### src/rtl/accum_pkg.sv
// Shared widths and FSM state encoding for the frame accumulator.
package accum_pkg;

  localparam int ACC_WIDTH   = 16;
  localparam int COUNT_WIDTH = 8;

  typedef enum logic [1:0] {
    IDLE,
    ACCUM,
    DONE
  } accum_state_t;

endpackage

### src/rtl/adder_16bit.sv
// 16-bit unsigned ripple-free adder; overflow is the carry out of bit 15.
module adder_16bit (
  input  logic [15:0] a,
  input  logic [15:0] b,
  input  logic        carry_in,
  output logic [15:0] sum,
  output logic        overflow
);

  assign {overflow, sum} = {1'b0, a} + {1'b0, b} + {16'd0, carry_in};

endmodule

### src/rtl/accumulate_16bit.sv
// Frame accumulator: sums NUM_SAMPLES unsigned samples through adder_16bit and
// presents the total plus a sticky carry flag on a valid/ack handshake.
module accumulate_16bit
  import accum_pkg::*;
#(
  parameter int NUM_SAMPLES = 4,
  parameter bit SATURATE    = 1'b0
) (
  input  logic                   clk,
  input  logic                   rst,
  input  logic                   start,
  input  logic [ACC_WIDTH-1:0]   data_in,
  input  logic                   data_valid,
  output logic                   data_ready,
  output logic [ACC_WIDTH-1:0]   result,
  output logic                   overflow_flag,
  output logic                   result_valid,
  input  logic                   result_ack,
  output logic                   busy,
  output logic [COUNT_WIDTH-1:0] sample_count
);

  localparam logic [COUNT_WIDTH-1:0] LAST_COUNT = COUNT_WIDTH'(NUM_SAMPLES - 1);

  accum_state_t           state, state_next;
  logic [ACC_WIDTH-1:0]   acc;
  logic [ACC_WIDTH-1:0]   sum;
  logic                   carry;
  logic                   ovf;
  logic [COUNT_WIDTH-1:0] count;
  logic                   accept;

  adder_16bit u_adder (
    .a        (acc),
    .b        (data_in),
    .carry_in (1'b0),
    .sum      (sum),
    .overflow (carry)
  );

  assign accept = (state == ACCUM) && data_valid;

  // NOTE: every always_comb output gets a default first so no path leaves it unassigned (no latch).
  always_comb begin
    state_next   = state;
    data_ready   = 1'b0;
    result_valid = 1'b0;
    busy         = 1'b0;
    unique case (state)
      IDLE: begin
        if (start) state_next = ACCUM;
      end
      ACCUM: begin
        data_ready = 1'b1;
        busy       = 1'b1;
        if (accept && (count == LAST_COUNT)) state_next = DONE;
      end
      DONE: begin
        result_valid = 1'b1;
        busy         = 1'b1;
        if (result_ack) state_next = IDLE;
      end
      default: state_next = IDLE;
    endcase
  end

  // NOTE: sequential state uses non-blocking assignments so all registers update from pre-edge values.
  always_ff @(posedge clk) begin
    if (rst) begin
      state <= IDLE;
      acc   <= '0;
      ovf   <= 1'b0;
      count <= '0;
    end else begin
      state <= state_next;
      if ((state == IDLE) && start) begin
        acc   <= '0;
        ovf   <= 1'b0;
        count <= '0;
      end else if (accept) begin
        // Saturation pins the total at full scale; later carries keep it there.
        acc   <= (SATURATE && carry) ? '1 : sum;
        ovf   <= ovf | carry;
        count <= count + COUNT_WIDTH'(1);
      end
    end
  end

  assign result        = acc;
  assign overflow_flag = ovf;
  assign sample_count  = count;

endmodule
### config.mk
export PLATFORM = asap7
export DESIGN_NAME = accumulate_16bit
export DESIGN_NICKNAME = d
export VERILOG_FILES = /design/src/rtl/accum_pkg.sv /design/src/rtl/adder_16bit.sv /design/src/rtl/accumulate_16bit.sv
export SDC_FILE = /design/constraint.sdc
export NUM_CORES = 1
export LEC_CHECK = 0
export BUFFER_PORTS_ARGS = -buffer_cell BUFx2_ASAP7_75t_R
export CAP_MARGIN = 10
export CELL_PAD_IN_SITES_DETAIL_PLACEMENT = 1
export CELL_PAD_IN_SITES_GLOBAL_PLACEMENT = 1
export CORE_MARGIN = 1
export CORE_UTILIZATION = 44
export CORNER = WC
export DETAILED_ROUTE_END_ITERATION = 10
export PLACE_DENSITY = 0.84
export SYNTH_ARGS = -nofsm -noshare
export SYNTH_HDL_FRONTEND = slang
export SYNTH_HIERARCHICAL = 1
export SYNTH_MINIMUM_KEEP_SIZE = 0
export SYNTH_SLANG_ARGS = --single-unit
### constraint.sdc
# times in ps, capacitances in fF
create_clock -name clk -period 720 [get_ports clk]
set_input_delay 72 -clock clk [delete_from_list [all_inputs] [get_ports clk]]
set_output_delay 72 -clock clk [all_outputs]
set_load 5 [all_outputs]
# Word-level counts from Yosys, hierarchy flattened
# Index checks and enable logic that the tools add are counted.
[totals]
word_cells = 27
out_inout_bits = 28
inputBits = 21
ff_bits = 27
[op_classes]
muxes = 7
addsub = 2
reduce_logical = 7
bitwise = 1
n_eq_ne = 6
[op_table]
columns = ["cell", "count"]
rows = [
  ["$add A16 B16 Y17", 1],
  ["$add A8 B1 Y8 const B", 1],
  ["$eq A8 B2 Y1 const B", 1],
  ["$mux W2", 3],
  ["$pmux W2 S3", 1],
  ["$ne A2 B2 Y1 const B", 2],
  ["$reduce_or A2 Y1", 2],
  ["$logic_and A1 B1 Y1", 3],
  ["$mux W1", 3],
  ["$reduce_and A3 Y1", 1],
  ["$eq A2 B1 Y1 const B", 1],
  ["$eq A2 B2 Y1 const B", 1],
  ["$logic_not A2 Y1", 1],
  ["$ne A2 B1 Y1 const B", 1],
  ["$or A1 B1 Y1", 1],
]

# Depth between registers and ports, before layout
# Gate-level depths: netlist of the first run.
[logic_depth]
depth_word = 5
mapped_depth = 12

# By module
# Netlist of the first run, hierarchy kept.
[by_module_without_submodules]
columns = ["module", "cells_per_inst", "seq_area_each_um2", "area_per_inst_um2", "instances"]
rows = [
  ["accumulate_16bit", 156, 7.873, 19.114, 1],
  ["adder_16bit", 117, 0.000, 13.836, 1],
]

# Least setup slack after synthesis of the first run
# OpenSTA, ideal clock, no wires.
[synth_path]
kind = "register to register"
start = "reg acc[0] (netlist: result[0])"
end = "reg acc[12] (netlist: result[12])"
synth_period_minus_slack_ps = 604.9
arrival_time_ps = 577.6
required_ps = 692.7
stages_incl_launch_ff = 13
setup_time_ps = 27.3
slack_ps = 115.1
path_cell_list = "DFFHQNx1 INVx1 FAx1 INVx1 FAx1 INVx1 MAJx2 MAJx2 AO21x1 AO21x1 XOR2x2 OA211x2 BUFx3"
[synth_between]
elab_chain_cells = 1
[synth_lines]
columns = ["element", "line", "source"]
rows = [
  ["from (decl)", "accumulate_16bit.sv:26", "logic [ACC_WIDTH-1:0] acc;"],
  ["from (signal assigned)", "accumulate_16bit.sv:82", "acc <= (SATURATE && carry) ? '1 : sum;"],
  ["$add A16 B16 Y17", "adder_16bit.sv:10", "assign {overflow, sum} = {1'b0, a} + {1'b0, b} + {16'd0, carry_in};"],
  ["via sum[12]", "accumulate_16bit.sv:27", "logic [ACC_WIDTH-1:0] sum;"],
]
# The timed path passes the listed nets, and every way through them passes these cells.
# A chain may end at the register's enable or synchronous reset.

# Worst setup path after layout of the first run
# Same ends and word-level chain as after synthesis.

==> results of run 1 <==
[worst max-delay path: cells and delay by family (launching register included)]
family          cells  cell delay, ps
compound gates      3             148
xor+xnor            1              51
buf+inv             3              89
fa+ha+maj           4             176
flops               1             100
[how the worst max path moves through the flow]
stage                    from         end  slack, ps  cells after the start
floorplan           result[0]  result[12]        115                     12
global placement    result[0]  result[12]        156                     11
detailed placement  result[0]  result[12]        145                     11
CTS                 result[0]  result[12]        133                     11
global route        result[0]  result[12]        120                     11
finish              result[0]  result[12]        135                     11
[state kept, by name, indices dropped and copies added, names as in the netlist]
signal         cells
sample_count       8
state              2
overflow_flag      1
result            16
[area by class of cell]
cell class | instances | area [µm²] | share of cell area, %
multi-input combinational | 187 | 21.3 | 57.8
sequential | 27 | 7.87 | 21.4
timing repair buffer | 50 | 3.65 | 9.89
tap | 62 | 1.81 | 4.90
inverter | 35 | 1.55 | 4.19
clock buffer | 4 | 0.656 | 1.78
tie | 1 | 0.0437 | 0.119
[placed cells by master, fill, tap and decap left out, types with 10 or more instances in the layout]
cell / synthesis / final
AND2x2: 27 / 27
AND3x1: 14 / 14
AO21x1: 16 / 16
BUFx2: 2 / 53
DFFHQNx1: 27 / 27
INVx1: 34 / 34
MAJx2: 16 / 16
NAND2x1: 17 / 17
OA211x2: 19 / 19
OR3x1: 10 / 10
XOR2x2: 24 / 24
[per-stage QoR]
step / util [%] / total power, µW / cells / instance area, µm²
after global placement: 50.3 / 68.2 / 361 / 36.1
after detailed placement: 50.3 / 68.7 / 361 / 36.1
final: 51.3 / 92.9 / 366 / 36.9
after global routing: 51.3 / 95.9 / 366 / 36.9
after CTS: 51.3 / 93.8 / 366 / 36.9
after floorplan: - / 64.6 / 273 / 33.0
[routing by layer]
| metal | global-route usage [%] | vias up | share of wire [%] |
|---|---|---|---|
| M7 | 0 | - | 0 |
| M6 | 0 | 0 | 0 |
| M5 | 2.03 | 0 | 4.2 |
| M4 | 2.02 | 29 | 5.5 |
| M3 | 14.6 | 83 | 50 |
| M2 | 14.2 | 1255 | 41 |
| M1 | - | 961 | - |
[what timing repair did]
action                     4_1_cts  5_1_grt
setup endpoints to repair        0        0
hold buffers                     1        0
hold endpoints to repair         1        0
[power groups by stage]
stage               combinational [µW]  clock, µW  sequential, µW
finish                            29.9       25.7            37.4
global route                      31.3       27.1            37.5
CTS                               30.1       26.4            37.4
detailed placement                29.9          0            38.8
global placement                  29.5          0            38.8
floorplan                         26.1          0            38.5
[cell families (layout without fill, tap and decap cells)]
group / count (synthesis) / in the layout / synth area share (%)
buf+inv: 58 / 89 / 11.3
simple gates: 88 / 88 / 24.2
compound gates: 51 / 51 / 18.2
fa+ha+maj: 18 / 18 / 7.61
flops: 27 / 27 / 23.9
xor+xnor: 30 / 30 / 14.6
other cells: 1 / 1 / 0.133
==> impl_metrics.ini, run 1 <==
[status]
status = finished, final reports clean

[sta]
setup_tns_ps = 0
tightest_slew_ps = 257
setup_violations = 0
final.period_utilization_pct = 81.3
fin_ws_ps = 135
fin_crit_ps = 585
clock.fmax_mhz = 1710
hold_violations = 0
rsz0062_at_grt = false
whs_ps = 13.6
slew_viol_final = 0
fin_worst_skew_ps = 9.01
slew_headroom_pct = 19.6

[clock_network]
root_buffer = BUFx2
cts_resized = 0
post-cts-setup-buffer-count = 0
path_clk_slew_ps = 78
h-tree-depth = 1
clkLatencyLatePin_ps = 80
cts_tree = built
cts_made_buffers = 3
numClockSinks = 27
cts_max_path_buffers = 2

[power]
powerDensity_nw_per_um2 = 2520
p_leak_uw = 0.482
internal_power_uw = 65.8
p_seq_share_pct = 40.2
p_sw_share_pct = 28.7
clock_power_share_pct = 27.6
p_switching_uw = 26.7
comb_power_share_pct = 32.2
vdd_drop_max_mv = 1.30

[yosys]
synth_cells = 273
ys_types = 33
syn_nets = 296
synth_ff_type = DFFHQNx1
synthesis.area_um2 = 33.0
synth.avg_cell_area_um2 = 0.121
async_reset_ff_share_pct = 0
yosys-top-cells-area = DFFHQNx1 24%, XOR2x2 12%, AND2x2 7.2%, OA211x2 6.7%, MAJx2 6.4%
ys_ff_latch = 27
synth_top_area_share_pct = 23.9
ys_warn_count = 33
synth_seq_area_share_pct = 23.9
yosys.cell_count.top_type = INVx1
yosysTopAreaCell = DFFHQNx1
yosys-top-cells-count = 34 x INVx1, 27 x AND2x2, 27 x DFFHQNx1

[global_route]
grtUsageTotal_pct = 6.81
grt_max_degree = 28
grt_pass1_wl_mm = 1.02
gr-total-overflow = 0
grt_pass1_vias = 2402

[drt]
avgRoutedWirePerCell_um = 1.69
routed-wl-m4_um = 34
initialDrtViolationCount = 33
viasPerCell = 6.36
drt-m2-wl_um = 250
dr_wl_m3_um = 307
dr.pass1.iters = 3
drt-total-wl_um = 617
drtAntennaViolNets = 0
vias = 2328
drc = 0

[worst_setup_path]
r2r_slack_ps = 135
critPathMaxFanout = 7
worstSetupPathType = flop to flop
rr_startpoint = result[0]
crit_required_ps = 780
crit_chain = INVx1, FAx1, INVx1, FAx1, INVx1, MAJx2, MAJx2, AO21x1, AO21x1, XOR2x2, OA211x2
cp.arrival_ps = 645
rr_worst_depth = 11
crit_path_top_delay_cell = DFFHQNx1
worst_setup_path_end_kind = flop
critPathMaxStageDelay_ps = 100
cp-start-kind = flop
r2r_end = result[12]
critPathMostFrequentCell = INVx1

[floorplanning]
die-width_um = 10.7
io_pins = 49
die_y_um = 10.7
start_util_pct = 45.9
core_area_um2 = 71.9
rows = 31
dieArea_um2 = 113

[final_layout]
diodes = 0
layout-drive-gt1-share_pct = 51.6
fin_nets = 328
syn_to_final_growth_pct = 11.9
fillCellCount = 518

[placement]
place_ws_ps = 145
portBuffers = 48
hpwl_um = 506
gp_congestion = 0.549

[min_path]
min-delay-start = result_ack
hold_class = primary input to flop
hold_path_depth = 3
hold_end = state[1]

[run]
maxCapViolations = 0
Power figures use the tool's default switching activity.
==> run 2, diff against run 1 <==
clock period = 555 ps   (was 720 ps; I/O delays follow)
==> run 2 against run 1 <==
  * Cell count up 2.2%
  * Via count up 0.56%
  * Critical endpoint unchanged
  * Design area up 1.9%
  * Global-route usage down 0.14 points
  * Utilization up 0.97 points
  * Clock power up 31%
  * Setup slack worse by 130 ps
  * Routed wire length down 1.1%
  * Hold slack better by 12 ps
  * Largest cell class unchanged
  * Die area unchanged
  * Flip-flop and latch count unchanged
  * Critical path depth unchanged
==> impl_metrics.ini, run 2 (synthesis results as in run 1) <==
[status]
status = finished, final reports clean

[floorplanning]
core_area_um2 = 71.9
start_util_pct = 45.9
die_y_um = 10.7
io_pins = 49
rows = 31
dieArea_um2 = 113
die-width_um = 10.7

[drt]
dr.pass1.iters = 3
avgRoutedWirePerCell_um = 1.63
viasPerCell = 6.26
vias = 2341
drtAntennaViolNets = 0
initialDrtViolationCount = 33
drt-total-wl_um = 610
drc = 0

[clock_network]
h-tree-depth = 1
clkLatencyLatePin_ps = 80
cts_made_buffers = 3
cts_tree = built
numClockSinks = 27
root_buffer = BUFx2
cts_max_path_buffers = 2
cts_resized = 0
path_clk_slew_ps = 80

[power]
p_seq_share_pct = 39.8
p_sw_share_pct = 28.8
powerDensity_nw_per_um2 = 3240
vdd_drop_max_mv = 1.42
clock_power_share_pct = 27.7
comb_power_share_pct = 32.5
p_leak_uw = 0.501
internal_power_uw = 86.0
p_switching_uw = 35.1

[sta]
fin_worst_skew_ps = 8.98
slew_viol_final = 0
hold_violations = 0
tightest_slew_ps = 187
setup_violations = 0
whs_ps = 26.1
setup_tns_ps = 0
fin_crit_ps = 545
rsz0062_at_grt = true
clock.fmax_mhz = 1830
slew_headroom_pct = 41.5
final.period_utilization_pct = 98.3

[worst_setup_path]
cp-start-kind = flop
crit_start = result[0]
worstSetupPathType = flop to flop
r2r_slack_ps = 10
rr_worst_depth = 11
critPathMaxFanout = 4
crit_required_ps = 615
crit_path_end = result[12]
cp.arrival_ps = 605
r2r_end = result[12]
rr_startpoint = result[0]
worst_setup_path_end_kind = flop

[final_layout]
fin_nets = 336
fillCellCount = 539
final_common_cell = BUFx2
largest_reg_flops = 16
seq_area_um2 = 7.87
multi_input_area_um2 = 21.3
final_cell_mix = 59 x BUFx2, 33 x INVx1, 27 x AND2x2, 27 x DFFHQNx1, 24 x XOR2x2
layout-drive-gt1-share_pct = 53.5
syn_to_final_growth_pct = 14.0
diodes = 0

[placement]
portBuffers = 48
hpwl_um = 484
gp_congestion = 0.563

[global_route]
grt_max_degree = 36
gr-total-overflow = 0
grtUsageTotal_pct = 6.68
grt_pass1_vias = 2336
grt_pass1_wl_mm = 1.00

[min_path]
hold_class = primary input to flop

[run]
maxCapViolations = 0
## run 2: cell types whose count changed in the layout (fill, tap and decap cells not counted), sizes merged
cell  change
BUF       +8
## run 2: final cells by class
type                       count  area share (%)
inverter                      35            4.15
multi-input combinational    187            56.7
timing repair buffer          58            11.5
tie                            1           0.116
sequential                    27            21.0
tap                           62            4.81
clock buffer                   4            1.75
## run 2: per-layer routing
metal | routed length (µm) | GRT usage [%] | vias to the layer above
M4 | 30 | 2.16 | 27
M2 | 261 | 14.7 | 1263
M3 | 293 | 13.8 | 74
M1 | - | - | 977
M6 | 0 | 0 | 0
M7 | 0 | 0 | -
M5 | 24 | 1.61 | 0
## run 2: repair_timing
item,CTS,global route
endpoints found under the hold margin,1,0
cloned,0,0
pin swaps,3,4
setup buffers,3,2
endpoints found under the setup margin,2,4
hold buffers,3,0
## run 2: power groups by stage
stage,Clock (µW),Combinational (µW),Sequential (µW)
floorplan,0,33.7,50.0
global placement,0,38.3,50.3
detailed placement,0,38.6,50.3
CTS,34.4,39.5,48.5
global route,35.4,41.5,48.6
finish,33.7,39.5,48.4
## run 2: worst max-delay path, stage by stage, from the launching register on
cell      delay (ps)
DFFHQNx1         101
INVx2             20
FAx1              31
INVx1             32
FAx1              44
INVx1             25
MAJx2             45
MAJx2             45
AO21x2            48
AO21x1            42
XOR2x2            51
OA211x2           37
## run 2: worst min path at each step
stage	from	to	slack (ps)	depth (start not counted)
after floorplan	rst	state[1]	47	1
after global placement	rst	state[1]	79	2
after detailed placement	rst	state[1]	80	2
after CTS	result_ack	state[1]	21	4
after global routing	data_valid	overflow_flag	24	3
final	data_valid	overflow_flag	26	3
## run 2: metrics by stage
stage	worst slack [ps]	util [%]	instances	power, µW	area (µm²)
final	9.68	52.3	374	122	37.6
after global routing	-11.3	52.3	374	125	37.6
after CTS	0.368	52.1	372	122	37.4
after detailed placement	-1.79	50.5	362	88.9	36.3
after global placement	5.70	50.5	362	88.5	36.3
after floorplan	-24.1	-	273	83.7	33.0
